## src/rtl/uart_wb_bridge_pkg.sv

```systemverilog
// -----------------------------------------------------------------------------
// uart_wb_bridge_pkg
// Shared definitions for the UART-to-Wishbone bridge:
//   state_e      - bridge FSM states
//   rx_state_e   - UART receiver bit-timing states
//   CMD_WE_BIT   - command byte bit that selects write (1) or read (0)
//   TIMEOUT_DATA - response byte sent when a read is never acknowledged
//   cmd_valid()  - command byte format check (bits 6:4 must be zero)
// -----------------------------------------------------------------------------
package uart_wb_bridge_pkg;

   typedef enum logic [1:0] {
      IDLE,
      WAIT_DATA,
      BUS,
      TX
   } state_e;

   typedef enum logic [1:0] {
      RX_IDLE,
      RX_START,
      RX_DATA,
      RX_STOP
   } rx_state_e;

   localparam int unsigned CMD_WE_BIT   = 7;
   localparam logic [7:0]  TIMEOUT_DATA = 8'hEE;

   function automatic logic cmd_valid(input logic [7:0] cmd);
      return cmd[6:4] == 3'b000;
   endfunction

endpackage

```

## src/rtl/uart_wb_bridge_rx.sv

```systemverilog
// -----------------------------------------------------------------------------
// uart_rx
// 8N1 UART receiver, LSB first, with a 2-flop input synchroniser.
//   clk_i       - clock
//   rst_ni      - asynchronous active-low reset
//   rx_i        - raw UART line (asynchronous, idle high)
//   byte_o      - last received byte, valid while valid_o is high
//   valid_o     - one-cycle pulse at the stop-bit sample of a good frame
//   frame_err_o - one-cycle pulse at the stop-bit sample when stop is low
// -----------------------------------------------------------------------------
module uart_rx
   import uart_wb_bridge_pkg::*;
#(
   parameter int unsigned TICKS_PER_BIT = 417
) (
   input  logic       clk_i,
   input  logic       rst_ni,
   input  logic       rx_i,
   output logic [7:0] byte_o,
   output logic       valid_o,
   output logic       frame_err_o
);

   localparam logic [15:0] FULL_LAST = 16'(TICKS_PER_BIT - 1);
   localparam logic [15:0] HALF_LAST = 16'(TICKS_PER_BIT / 2 - 1);

   // Synchroniser and edge history reset high so reset release never looks
   // like a falling start edge.
   logic        sync1_q, sync2_q, prev_q;
   rx_state_e   state_q;
   logic [15:0] cnt_q;
   logic [2:0]  bit_q;
   logic [7:0]  shift_q;

   always_ff @(posedge clk_i or negedge rst_ni) begin
      if (!rst_ni) begin
         sync1_q     <= 1'b1;
         sync2_q     <= 1'b1;
         prev_q      <= 1'b1;
         state_q     <= RX_IDLE;
         cnt_q       <= '0;
         bit_q       <= '0;
         shift_q     <= '0;
         valid_o     <= 1'b0;
         frame_err_o <= 1'b0;
      end else begin
         sync1_q     <= rx_i;
         sync2_q     <= sync1_q;
         prev_q      <= sync2_q;
         valid_o     <= 1'b0;
         frame_err_o <= 1'b0;
         case (state_q)
            RX_IDLE: begin
               if (prev_q && !sync2_q) begin
                  state_q <= RX_START;
                  cnt_q   <= '0;
               end
            end
            RX_START: begin
               if (cnt_q == HALF_LAST) begin
                  cnt_q <= '0;
                  if (sync2_q) begin
                     state_q <= RX_IDLE;   // glitch, not a start bit
                  end else begin
                     state_q <= RX_DATA;
                     bit_q   <= '0;
                  end
               end else begin
                  cnt_q <= cnt_q + 16'd1;
               end
            end
            RX_DATA: begin
               if (cnt_q == FULL_LAST) begin
                  cnt_q   <= '0;
                  shift_q <= {sync2_q, shift_q[7:1]};
                  bit_q   <= bit_q + 3'd1;
                  if (bit_q == 3'd7) state_q <= RX_STOP;
               end else begin
                  cnt_q <= cnt_q + 16'd1;
               end
            end
            RX_STOP: begin
               if (cnt_q == FULL_LAST) begin
                  cnt_q   <= '0;
                  state_q <= RX_IDLE;
                  if (sync2_q) valid_o     <= 1'b1;
                  else         frame_err_o <= 1'b1;
               end else begin
                  cnt_q <= cnt_q + 16'd1;
               end
            end
            default: state_q <= RX_IDLE;
         endcase
      end
   end

   assign byte_o = shift_q;

endmodule

```

## src/rtl/uart_wb_bridge.sv

```systemverilog
// -----------------------------------------------------------------------------
// uart_wb_bridge
// UART command interface to a Wishbone B4 register bus.
// Command byte: bit7 = we, bits6:4 = 0, bits3:0 = adr. A write is followed by
// one data byte; a read returns one byte over UART (TIMEOUT_DATA if the slave
// never acknowledges).
//   clk_i, rst_ni       - clock, asynchronous active-low reset
//   uart_rx_i/uart_tx_o - UART lines, 8N1, idle high
//   wb_we_o, wb_adr_o, wb_dat_o, wb_stb_o - Wishbone master outputs
//   wb_dat_i, wb_ack_i  - Wishbone slave response
// -----------------------------------------------------------------------------
module uart_wb_bridge
   import uart_wb_bridge_pkg::*;
#(
   parameter int unsigned TICKS_PER_BIT = 417,
   parameter int unsigned ACK_TIMEOUT   = 255
) (
   input  logic       clk_i,
   input  logic       rst_ni,
   input  logic       uart_rx_i,
   output logic       uart_tx_o,
   output logic       wb_we_o,
   output logic [3:0] wb_adr_o,
   output logic [7:0] wb_dat_o,
   output logic       wb_stb_o,
   input  logic [7:0] wb_dat_i,
   input  logic       wb_ack_i
);

   localparam int unsigned     TOW      = (ACK_TIMEOUT > 1) ? $clog2(ACK_TIMEOUT + 1) : 1;
   localparam logic [TOW-1:0]  TO_LAST  = TOW'(ACK_TIMEOUT - 1);
   localparam logic [15:0]     BIT_LAST = 16'(TICKS_PER_BIT - 1);

   logic [7:0] rx_byte;
   logic       rx_valid, rx_ferr, rx_ok;

   uart_rx #(.TICKS_PER_BIT(TICKS_PER_BIT)) u_rx (
      .clk_i       (clk_i),
      .rst_ni      (rst_ni),
      .rx_i        (uart_rx_i),
      .byte_o      (rx_byte),
      .valid_o     (rx_valid),
      .frame_err_o (rx_ferr)
   );

   assign rx_ok = rx_valid & ~rx_ferr;

   state_e         state_q;
   logic [TOW-1:0] to_q;
   logic [15:0]    tx_cnt_q;
   logic [3:0]     tx_bit_q;
   logic [7:0]     tx_shift_q;
   logic           tx_q, stb_q, we_q;
   logic [3:0]     adr_q;
   logic [7:0]     dat_q;

   always_ff @(posedge clk_i or negedge rst_ni) begin
      if (!rst_ni) begin
         state_q    <= IDLE;
         to_q       <= '0;
         tx_cnt_q   <= '0;
         tx_bit_q   <= '0;
         tx_shift_q <= '0;
         tx_q       <= 1'b1;
         stb_q      <= 1'b0;
         we_q       <= 1'b0;
         adr_q      <= '0;
         dat_q      <= '0;
      end else begin
         case (state_q)
            IDLE: begin
               if (rx_ok && cmd_valid(rx_byte)) begin
                  adr_q <= rx_byte[3:0];
                  if (rx_byte[CMD_WE_BIT]) begin
                     state_q <= WAIT_DATA;
                  end else begin
                     state_q <= BUS;
                     we_q    <= 1'b0;
                     stb_q   <= 1'b1;
                     to_q    <= '0;
                  end
               end
            end
            WAIT_DATA: begin
               if (rx_ok) begin
                  state_q <= BUS;
                  dat_q   <= rx_byte;
                  we_q    <= 1'b1;
                  stb_q   <= 1'b1;
                  to_q    <= '0;
               end
            end
            // Strobe is raised on the edge that enters BUS so a data byte's
            // valid pulse is followed by strobe on the very next cycle.
            BUS: begin
               if (wb_ack_i || to_q == TO_LAST) begin
                  stb_q <= 1'b0;
                  to_q  <= '0;
                  if (we_q) begin
                     state_q <= IDLE;
                  end else begin
                     state_q    <= TX;
                     tx_q       <= 1'b0;   // start bit
                     tx_shift_q <= wb_ack_i ? wb_dat_i : TIMEOUT_DATA;
                     tx_bit_q   <= '0;
                     tx_cnt_q   <= '0;
                  end
               end else begin
                  to_q <= to_q + TOW'(1);
               end
            end
            // tx_bit_q: 0 = start, 1..8 = data, 9 = stop. The shifter fills
            // with ones so the stop level falls out after the eighth shift.
            TX: begin
               if (tx_cnt_q == BIT_LAST) begin
                  tx_cnt_q <= '0;
                  if (tx_bit_q == 4'd9) begin
                     state_q <= IDLE;
                  end else begin
                     tx_q       <= tx_shift_q[0];
                     tx_shift_q <= {1'b1, tx_shift_q[7:1]};
                     tx_bit_q   <= tx_bit_q + 4'd1;
                  end
               end else begin
                  tx_cnt_q <= tx_cnt_q + 16'd1;
               end
            end
            default: state_q <= IDLE;
         endcase
      end
   end

   assign uart_tx_o = tx_q;
   assign wb_stb_o  = stb_q;
   assign wb_we_o   = we_q;
   assign wb_adr_o  = adr_q;
   assign wb_dat_o  = dat_q;

endmodule

```

## config.mk

```make
export PLATFORM = asap7
export DESIGN_NAME = uart_wb_bridge
export DESIGN_NICKNAME = d
export VERILOG_FILES = /design/src/rtl/uart_wb_bridge_pkg.sv /design/src/rtl/uart_wb_bridge_rx.sv /design/src/rtl/uart_wb_bridge.sv
export SDC_FILE = /design/constraint.sdc
export NUM_CORES = 1
export LEC_CHECK = 0
export ABC_AREA = 1
export BUFFER_PORTS_ARGS = -buffer_cell BUFx2_ASAP7_75t_R
export CORE_MARGIN = 1.5
export CORE_UTILIZATION = 40
export CORNER = TC
export DETAILED_ROUTE_END_ITERATION = 6
export SLEW_MARGIN = 10
export SYNTH_ARGS = -nofsm -noshare
export SYNTH_HDL_FRONTEND = slang
export SYNTH_HIERARCHICAL = 1
export SYNTH_MINIMUM_KEEP_SIZE = 0
export SYNTH_SLANG_ARGS = --single-unit
```

## constraint.sdc

```tcl
# times in ps, capacitances in fF
create_clock -name clk_i -period 360 [get_ports clk_i]
set_input_delay 18 -clock clk_i [delete_from_list [all_inputs] [get_ports clk_i]]
set_output_delay 18 -clock clk_i [all_outputs]
set_load 3 [all_outputs]
```

==> results of run 1 <==
==> power by group through the flow <==
stage / clock network (W) / logic [W] / registers (W)
after floorplan: 0 / 0.000452 / 0.000293
after global placement: 0 / 0.000469 / 0.000304
after detailed placement: 0 / 0.000473 / 0.000306
after CTS: 0.000188 / 0.000479 / 0.000299
after global routing: 0.000196 / 0.000502 / 0.000302
final: 0.000184 / 0.000476 / 0.000298
==> through the flow <==
step           setup slack (ps)   util  hold WS, ps  cell area (sq um)
3_5_place_dp               17.0  0.442         23.5               91.6
5_1_grt                    1.15  0.457         2.54               94.7
6_report                   16.9  0.457         2.75               94.7
2_1_floorplan              45.0      -        -8.67               88.3
4_1_cts                    14.1  0.457         2.74               94.7
3_3_place_gp               24.1  0.442         23.6               91.6
==> worst max path at each step <==
stage | from | end | slack (ps) | depth (start not counted)
2_1_floorplan | state_q[0] | uart_tx_o | 45 | 9
4_1_cts | state_q[0] | tx_shift_q[0] | 14 | 8
3_3_place_gp | state_q[0] | tx_shift_q[1] | 24 | 8
3_5_place_dp | state_q[0] | tx_shift_q[1] | 17 | 8
6_report | state_q[0] | tx_shift_q[0] | 17 | 8
5_1_grt | state_q[0] | tx_shift_q[2] | 1 | 8
==> layout by cell type, fill, tap and decap left out, drive strengths merged, types with 6 or more instances in the layout <==
cell	count
AND2	20
AND3	25
AO21	27
AOI21	15
BUF	55
DFFASRHQN	87
INV	109
NAND2	110
NAND3	22
NOR2	76
NOR3	6
OA21	23
OAI21	25
OAI22	14
TIEHI	87
XOR2	27
==> kinds of logic (layout without fill, tap and decap cells) <==
kind of cell | count (synthesis) | in the layout | synth area share
DFF | 87 | 87 | 0.390
buffers and inverters | 124 | 166 | 0.0823
AOI/OAI and AO/OA | 109 | 109 | 0.144
other | 2 | 87 | 0.00103
and+or+nand+nor | 267 | 267 | 0.326
xor gates and xnor gates | 30 | 30 | 0.0569
==> worst reg2reg max path, stage by stage, from the launching register on <==
cell	delay, ps
DFFASRHQNx1	88
INVx2	23
NOR2x2	18
NAND2x1	13
AOI21x1	48
AOI21x1	33
NAND2x2	64
NAND2x1	25
NAND2x1	15
==> Yosys cell counts, drive strengths merged <==
cell,n
TIEHI,2
DFFASRHQN,87
OAI21,25
INV,104
OR3,2
NAND2,110
AND2,20
OA21,23
OR2,4
OAI22,14
AND4,2
NOR3,6
AO22,4
NOR2,76
AND3,25
AO21,27
NAND3,22
BUF,20
XNOR2,3
AO31,1
XOR2,27
AOI21,15
==> layer usage <==
| layer | up-vias | routed length, um | track usage |
|---|---|---|---|
| M1 | 2078 | - | - |
| M2 | 3004 | 567 | 0.133 |
| M3 | 163 | 722 | 0.121 |
| M4 | 32 | 77 | 0.0142 |
| M5 | 0 | 30 | 0.0148 |
| M6 | 0 | 0 | 0 |
| M7 | - | 0 | 0 |
==> layout make-up <==
| type | instances | area share |
|---|---|---|
| Sequential cell | 87 | 0.348 |
| Timing Repair Buffer | 46 | 0.0366 |
| Multi-Input combinational cell | 406 | 0.470 |
| Clock buffer | 9 | 0.00970 |
| Clock inverter | 7 | 0.0131 |
| Inverter | 104 | 0.0494 |
| Tie cell | 87 | 0.0402 |
| Tap cell | 106 | 0.0326 |
==> registers in the layout, summed over array words and instances (netlist names), 3 cells and up <==
register and count:
tx_shift_q 8, tx_cnt_q 16, to_q 8, wb_dat_o 8
u_rx/byte_o 8, tx_bit_q 4, u_rx/cnt_q 16, wb_adr_o 4
u_rx/bit_q 3
==> timing repair <==
item                                   CTS  global route
hold buffers                            13             0
endpoints found under the hold margin   35             0
setup buffers                            0             0
==> results.md, run 1 <==
* Slowest stage delay, CP at 88 ps
* Core Box Area at 207 sq um
* Post-Place Cells at 823
* WP data arrival at 394 ps
* Total gr overflow at 0
* Outcome: complete, no violations
* Slew headroom at 0.523
* Share of cells above drive strength 1 at 0.244
* Hold Path Class: primary input to async pin
* Cts bufs inserted at 9
* WL final at 1400 um
* Req. time, crit path at 411 ps
* Clock Tree Buf Depth at 2
* Psw at 0.000482 W
* Worst setup path category: register to register
* Post-Syn Area at 84.5 sq um
* Worst VDD drop at 4400 uV
* Yosys warns at 33
* CP max-delay cell: DFFASRHQNx1
* R2R cell count at 8
* Area of the die at 308 sq um
* Die width at 17.5 um
* HPWL after detailed placement at 1020 um
* Final setup viols at 0
* Largest cells by area after synthesis: DFFASRHQNx1, NAND2x1, NOR2x1, XOR2x2, INVx1
* Final hold vios at 0
* Netlist cell types at 31
* Comb pwr share at 0.497
* First-pass DRT Iterations at 3
* Drt initial violations at 68
* Via count at 5,277
* Top cell type's share of synthesized area at 0.390
* DRC viols at 0
* # fillers at 1,048
* Seq cells post-synth at 87
* Minimum clock period at 343 ps
* CTS tree: built
* RSZ-0062 raised after global routing: false
* I/O pin cnt at 27
* Leakage at 67.4 nW
* Setup slack, reg-to-reg at 17 ps
* Area of the multi-input gates at 44.5 sq um
* Worst R2R Start: state_q[0]
* Clock Latency Late Sink at 69 ps
* Startpoint types: register
* CP Buf/Inv Count at 1
* Sequential fraction of the synthesis area at 0.390
* Post-route setup TNS at 0 ps
* Total chip power at 0.000958 W
* First-pass GRT wire length at 2360 um
* Crit-path leading delay family: simple AND/OR/NAND/NOR gates
* Crit-path cells: INVx2 > NOR2x2 > NAND2x1 > AOI21x1 > AOI21x1 > NAND2x2 > NAND2x1 > NAND2x1
* Final worst-path cycle share at 0.953
* Max Slew Vio Count at 0
* N_diodes at 0
* Flop pwr share at 0.311
* FF-to-FF End: tx_shift_q[0]
* Biggest area consumer among synthesized cells: DFFASRHQNx1
* Sw Share at 0.503
* Non-filler cells, final at 852
* Skew final at 6.89 ps
* Highest clock rate at 2910 MHz
* Nets at 753
* Vert. Die Dim at 17.5 um
* Num rows at 53
* Clock Pin Slew Worst Setup and Hold Paths at 32 ps
* Worst Setup End Kind: register
* Avg Cell Area, Syn at 0.137 sq um
* Initial Util at 0.408
* Vias/cell at 6.19
* Cts repair resizes at 0
* Crit-path max FO at 13
* Cell mode on critical path: NAND2x1
* Pin count of the biggest net entering global routing at 33
* GRT Util Overall at 0.0583
* GPL Wtd Cong at 0.539
* Sink Count at 87
* Vias in the first global route at 5,074
* Root Buffer: BUFx4
* Register Area at 33.0 sq um
* Cell Pwr Density at 10,100 nW/um^2
* Least-Margin Pin Slew at 153 ps
* Antenna viol nets, final at 0
* Clock network power share at 0.192
* PortBufs at 26
* Max Cap Violations at 0
* CTS HTree Levels at 3
* Internal power at 0.000476 W
* Cells after synthesis at 619
* Wire per inst at 1.64 um
* Layout overhead on the synthesized area at 12.0%
Note: power is estimated with default switching activity, not from simulation.
==> run 2: changes to the inputs <==
--- a/config.mk
+++ b/config.mk
@@ -11,6 +11,7 @@
 export CORE_UTILIZATION = 40
 export CORNER = TC
 export DETAILED_ROUTE_END_ITERATION = 6
+export GPL_TIMING_DRIVEN = 0
 export SLEW_MARGIN = 10
 export SYNTH_ARGS = -nofsm -noshare
 export SYNTH_HDL_FRONTEND = slang
==> results.md, run 2 (synthesis gave the netlist of run 1 again) <==
* GPL Wtd Cong at 0.545 (was 0.539)
* R2R cell count at 8 (unchanged)
* CP max-delay cell: DFFASRHQNx1 (unchanged)
* First-pass DRT Iterations at 3 (unchanged)
* CTS tree: built (unchanged)
* Vias in the first global route at 5,021 (was 5,074)
* Most frequent cells in the layout: INVx1, DFFASRHQNx1, TIEHIx1 (unchanged)
* GRT Util Overall at 0.0571 (was 0.0583)
* First-pass GRT wire length at 2320 um (was 2360 um)
* HPWL after detailed placement at 1030 um (was 1020 um)
* Commonest non-fill, non-tap cell in the layout: INVx1 (unchanged)
* WP data arrival at 393 ps (was 394 ps)
* Die width at 17.5 um (unchanged)
* Final setup viols at 0 (unchanged)
* Cell mode on critical path: BUFx2 (was NAND2x1)
* RSZ-0062 raised after global routing: false (unchanged)
* Num rows at 53 (unchanged)
* Slew headroom at 0.686 (was 0.523)
* Highest clock rate at 2920 MHz (was 2910 MHz)
* I/O pin cnt at 27 (unchanged)
* Crit-path cells: NOR2x1 > BUFx2 > INVx1 > BUFx2 > AND3x1 > AO21x1 > NAND3x1 > NAND2x2 (was INVx2 > NOR2x2 > NAND2x1 > AOI21x1 > AOI21x1 > NAND2x2 > NAND2x1 > NAND2x1)
* Cts bufs inserted at 9 (unchanged)
* Slowest stage delay, CP at 88 ps (about the same)
* Post-Place Cells at 838 (was 823)
* DRC viols at 0 (unchanged)
* Post-route setup TNS at 0 ps (unchanged)
* Clock Latency Late Sink at 67 ps (was 69 ps)
* Skew final at 5.86 ps (was 6.89 ps)
* Via count at 5,184 (was 5,277)
* Drt initial violations at 50 (was 68)
* N_diodes at 0 (unchanged)
* Cts repair resizes at 0 (unchanged)
* Clock Tree Buf Depth at 2 (unchanged)
* Outcome: complete, no violations (unchanged)
* Core Box Area at 207 sq um (unchanged)
* Area of the die at 308 sq um (unchanged)
* Req. time, crit path at 410 ps (was 411 ps)
* Leakage at 72.5 nW (was 67.4 nW)
* Sink Count at 87 (unchanged)
* Max Cap Violations at 0 (unchanged)
* Initial Util at 0.408 (unchanged)
* Max Slew Vio Count at 0 (unchanged)
* CP startpoint: state_q[1] (was state_q[0])
* Worst hold slack at 4.54 ps (was 2.75 ps)
* Least-Margin Pin Slew at 100 ps (was 153 ps)
* Layout overhead on the synthesized area at 15.2% (was 12.0%)
* Utilization after layout at 0.470 (was 0.457)
* PortBufs at 26 (unchanged)
* Root Buffer: BUFx4 (unchanged)
* Final hold vios at 0 (unchanged)
* Hold Path Class: primary input to register (was primary input to async pin)
* Hold Path Depth at 5
* Regs by FF count: tx_cnt_q x16, u_rx/cnt_q x16 (unchanged)
* Share of cells above drive strength 1 at 0.260 (was 0.244)
* Vert. Die Dim at 17.5 um (unchanged)
* Clock Pin Slew Worst Setup and Hold Paths at 31 ps (was 32 ps)
* Wire per inst at 1.58 um (was 1.64 um)
* Nets at 769 (was 753)
* Crit-path max FO at 10 (was 13)
* CTS HTree Levels at 3 (unchanged)
* Final worst-path cycle share at 0.953 (about the same)
* Antenna viol nets, final at 0 (unchanged)
* WL final at 1370 um (was 1400 um)
* Worst R2R Start: state_q[1] (was state_q[0])
* Cell Pwr Density at 10,100 nW/um^2 (about the same)
* Non-filler cells, final at 868 (was 852)
* Hold Crit Start: wb_dat_i[4]
* Minimum clock period at 343 ps (about the same)
* Worst Setup End Kind: register (unchanged)
* Pin count of the biggest net entering global routing at 41 (was 33)
* Worst setup path category: register to register (unchanged)
* Worst VDD drop at 6280 uV (was 4400 uV)
* Vias/cell at 5.97 (was 6.19)
* Startpoint types: register (unchanged)
* Total gr overflow at 0 (unchanged)
[run 2: area by class of cell]
type / instances / area (sq um)
Fill cell: 1063 / 110
Multi-Input combinational cell: 406 / 44.5
Sequential cell: 87 / 33.0
Inverter: 104 / 4.68
Tie cell: 87 / 3.81
Timing Repair Buffer: 42 / 3.70
Tap cell: 106 / 3.09
Buffer: 20 / 2.27
Clock inverter: 6 / 1.22
Clock buffer: 10 / 1.12
[run 2: path summary, 6_finish.rpt]
check	slack, ps	end
max in group asynchronous	204	u_rx/sync1_q
hold reg to reg	46	u_rx/sync2_q
setup reg to reg	17	tx_shift_q[4]
hold / removal	5	tx_shift_q[4]
setup / recovery	17	tx_shift_q[4]
min in group asynchronous	16	tx_shift_q[1]
[run 2: per-stage QoR]
stage | instance area, sq um | power, W | setup slack, ps
floorplan | 88.3 | 0.000744 | 45.0
global placement | 93.2 | 0.000797 | 10.8
detailed placement | 94.0 | 0.000805 | 11.4
CTS | 97.3 | 0.000988 | 7.60
global route | 97.4 | 0.00103 | 3.70
finish | 97.4 | 0.000982 | 17.1
[run 2: metal layers]
metal  wire (um)  vias to the layer above  GRT usage
M1             -                     2110          -
M2           597                     2903      0.132
M3           693                      139      0.119
M4            54                       32     0.0110
M5            28                        0     0.0154
M6             0                        0          0
M7             0                        -          0
[run 2: critical path: cells and delay by family, from the launching register on]
family | cells | cell delay [ps]
AND/OR/NAND/NOR | 4 | 89
buffers and inverters | 3 | 128
flip-flops | 1 | 88
AO/OA/AOI/OAI | 1 | 20
[run 2: what timing repair did]
item | in CTS | in global routing
endpoints found under the hold margin | 50 | 0
setup buffers | 0 | 1
hold buffers | 13 | 0
endpoints found under the setup margin | 0 | 10
[run 2: power by group]
part	internal [W]	switching, W
Combinational	0.000187	0.000327
Sequential	0.000251	0.0000368
Clock	0.0000673	0.000113
==> run 3: changes to the inputs <==
--- a/config.mk
+++ b/config.mk
@@ -5,7 +5,6 @@
 export SDC_FILE = /design/constraint.sdc
 export NUM_CORES = 1
 export LEC_CHECK = 0
-export ABC_AREA = 1
 export BUFFER_PORTS_ARGS = -buffer_cell BUFx2_ASAP7_75t_R
 export CORE_MARGIN = 1.5
 export CORE_UTILIZATION = 40
==> constraint.sdc (replaced) <==
# times in ps, capacitances in fF
create_clock -name clk_i -period 429 [get_ports clk_i]
set_input_delay 21.45 -clock clk_i [delete_from_list [all_inputs] [get_ports clk_i]]
set_output_delay 21.45 -clock clk_i [all_outputs]
set_load 3 [all_outputs]
==> results.md, run 3 <==
* Outcome: complete, no violations (unchanged)
* Nets at 606 (was 769)
* WL final at 1170 um (was 1370 um)
* Synthesized-area fraction occupied by adder cells at 0 (unchanged)
* Area of the die at 252 sq um (was 308 sq um)
* Most frequent cells in the layout: DFFASRHQNx1, TIEHIx1, INVx1 (was INVx1, DFFASRHQNx1, TIEHIx1)
* XOR/XNOR share of the synthesized area at 0.0339 (was 0.0569)
* Critical Path End: tx_shift_q[4] (unchanged)
* Leakage at 61.6 nW (was 72.5 nW)
* GRT Util Overall at 0.0599 (was 0.0571)
* Async S/R FF share, synth at 1.00 (unchanged)
* WL M2 at 466 um (was 597 um)
* Post-route setup TNS at 0 ps (unchanged)
* Clock Tree Buf Depth at 2 (unchanged)
* Vias in the first global route at 4,193 (was 5,021)
* Netlist cell types at 31 (unchanged)
* Largest cells by area after synthesis: DFFASRHQNx1, NAND2x1, OA21x2, INVx1, AND2x2 (was DFFASRHQNx1, NAND2x1, NOR2x1, XOR2x2, INVx1)
* Die width at 15.9 um (was 17.5 um)
* Layout overhead on the synthesized area at 18.5% (was 15.2%)
* I/O pin cnt at 27 (unchanged)
* WL M3 at 606 um (was 693 um)
* Worst setup path category: register to register (unchanged)
* GPL Wtd Cong at 0.565 (was 0.545)
* Clock Latency Late Sink at 65 ps (was 67 ps)
* Worst R2R Start: to_q[1] (was state_q[1])
* Avg Cell Area, Syn at 0.147 sq um (was 0.137 sq um)
* CTS HTree Levels at 3 (unchanged)
* DR WL M4 at 72 um (was 54 um)
* First-pass GRT wire length at 1960 um (was 2320 um)
* Biggest area consumer among synthesized cells: DFFASRHQNx1 (unchanged)
* Top_reg_cell synth: DFFASRHQNx1 (unchanged)
* Hold Path Class: primary input to register (unchanged)
* Final setup viols at 0 (unchanged)
* Skew final at 4.69 ps (was 5.86 ps)
* Vert. Die Dim at 15.9 um (was 17.5 um)
* WP data arrival at 423 ps (was 393 ps)
* Clock Pin Slew Worst Setup and Hold Paths at 26 ps (was 31 ps)
* Minimum clock period at 374 ps (was 343 ps)
* Max Slew Vio Count at 0 (unchanged)
* Num rows at 47 (was 53)
* Cell Pwr Density at 4720 nW/um^2 (was 10,100 nW/um^2)
* Highest clock rate at 2680 MHz (was 2920 MHz)
* Main combinational cell family by area after synthesis: simple AND/OR/NAND/NOR gates (unchanged)
* Drt initial violations at 136 (was 50)
* Cts bufs inserted at 9 (unchanged)
* PortBufs at 26 (unchanged)
* Total gr overflow at 0 (unchanged)
* Yosys warns at 33 (unchanged)
* Compound-cell area share of the yosys netlist at 0.149 (was 0.144)
* Root Buffer: BUFx4 (unchanged)
* HPWL after detailed placement at 843 um (was 1030 um)
* Crit-path max FO at 10 (unchanged)
* Cells after synthesis at 450 (was 619)
* Pin count of the biggest net entering global routing at 38 (was 41)
* DRC viols at 0 (unchanged)
* Simple-gate share of the synthesized area at 0.259 (was 0.326)
* Antenna viol nets, final at 0 (unchanged)
* Worst Setup End Kind: register (unchanged)
* Least-Margin Pin Slew at 80.8 ps (was 100 ps)
* Final worst-path cycle share at 0.871 (was 0.953)
* Synth top cells by count: DFFASRHQNx1, INVx1, NAND2x1 (was INVx1, DFFASRHQNx1, NAND2x1)
* CP startpoint: to_q[1] (was state_q[1])
* Worst VDD drop at 2040 uV (was 6280 uV)
* Max Cap Violations at 0 (unchanged)
* Via count at 4,406 (was 5,184)
* Regs by FF count: tx_cnt_q x16, u_rx/cnt_q x16 (unchanged)
* Slew headroom at 0.747 (was 0.686)
* Final hold vios at 0 (unchanged)
* First-pass DRT Iterations at 3 (unchanged)
* Seq cells post-synth at 87 (unchanged)
* Post-Syn Area at 66.3 sq um (was 84.5 sq um)
* Share of cells above drive strength 1 at 0.301 (was 0.260)
* Setup slack, reg-to-reg at 55 ps (was 17 ps)
* CTS tree: built (unchanged)
* Sink Count at 87 (unchanged)
* Sequential fraction of the synthesis area at 0.498 (was 0.390)
* N_diodes at 0 (unchanged)
* Req. time, crit path at 478 ps (was 410 ps)
* R2R cell count at 8 (unchanged)
* Startpoint types: register (unchanged)
* RSZ-0062 raised after global routing: false (unchanged)
* Wire per inst at 1.68 um (was 1.58 um)
* Core Box Area at 163 sq um (was 207 sq um)
* Utilization after layout at 0.481 (was 0.470)
* Initial Util at 0.406 (was 0.408)
* FF-to-FF End: tx_shift_q[4] (unchanged)
* Most used standard cell by instance count after synthesis: DFFASRHQNx1 (was INVx1)
* Vias/cell at 6.36 (was 5.97)
* Top cell type's share of synthesized area at 0.498 (was 0.390)
## run 3: cell types whose count changed in the layout (fill, tap and decap cells not counted), moves of 14 or more
cell,before,now
NOR2x1,67,6
XOR2x2,27,11
INVx1,97,61
NAND2x2,25,0
NAND3x1,22,0
OAI22x1,14,0
NAND2x1,85,43
OR3x1,2,26
OR4x1,0,20
## run 3: worst min-delay path by stage
| stage | start | endpoint | cells past startpoint |
|---|---|---|---|
| CTS | wb_dat_i[5] | tx_shift_q[5] | 3 |
| global route | wb_dat_i[6] | tx_shift_q[6] | 3 |
| floorplan | rst_ni | u_rx/prev_q | 0 |
| finish | wb_dat_i[7] | tx_shift_q[7] | 5 |
| global placement | uart_rx_i | u_rx/sync1_q | 1 |
| detailed placement | rst_ni | tx_shift_q[4] | 1 |
## run 3: stage by stage
step	total power (W)	std cells	hold WS, ps	setup slack (ps)	area (sq um)
2_1_floorplan	0.000210	535	-5.22	82.8	70.0
3_3_place_gp	0.000222	655	28.3	70.1	74.6
3_5_place_dp	0.000225	657	26.9	66.4	75.3
4_1_cts	0.000374	689	0.517	58.3	78.2
5_1_grt	0.000387	693	0.501	46.3	78.5
6_report	0.000370	693	3.66	55.3	78.5
## run 3: critical path: stages (launching register included)
cell	delay (ps)
DFFASRHQNx1	78
OR4x1	56
OR5x1	69
AND2x4	33
NOR3x1	15
BUFx2	38
AND3x1	29
AO221x1	20
BUFx2	18
## run 3: per-layer routing
layer / GRT usage / share of wire / vias up
M1: - / - / 1725
M2: 0.133 / 0.40 / 2483
M3: 0.124 / 0.52 / 170
M4: 0.0210 / 0.062 / 28
M5: 0.0141 / 0.018 / 0
M6: 0 / 0 / 0
M7: 0 / 0 / -
## run 3: timing repair
action | in CTS | in global routing
hold buffers | 16 | 4
resized for setup | 0 | 0
setup buffers | 0 | 0
endpoints found under the hold margin | 51 | 4
## run 3: power breakdown
| group | switching, W | total (W) | internal [W] |
|---|---|---|---|
| registers | 0.00000820 | 0.000153 | 0.000145 |
| clock network | 0.0000825 | 0.000148 | 0.0000655 |
| logic | 0.0000390 | 0.0000696 | 0.0000306 |
| total | 0.000130 | 0.000370 | 0.000241 |
## run 3: area by class of cell
cell class | count | area (sq um)
Fill cell | 821 | 84.6
Sequential cell | 87 | 33.0
Multi-Input combinational cell | 285 | 29.3
Timing Repair Buffer | 48 | 4.01
Tie cell | 87 | 3.81
Tap cell | 94 | 2.74
Inverter | 61 | 2.67
Clock buffer | 12 | 1.44
Buffer | 15 | 1.24
Clock inverter | 4 | 0.335
## run 3: cell families (layout without fill, tap and decap cells)
family,count (synthesis),after routing
AOI/OAI and AO/OA,88,88
xor gates and xnor gates,14,14
buffers and inverters,76,140
DFF,87,87
other,2,87
and+or+nand+nor,183,183
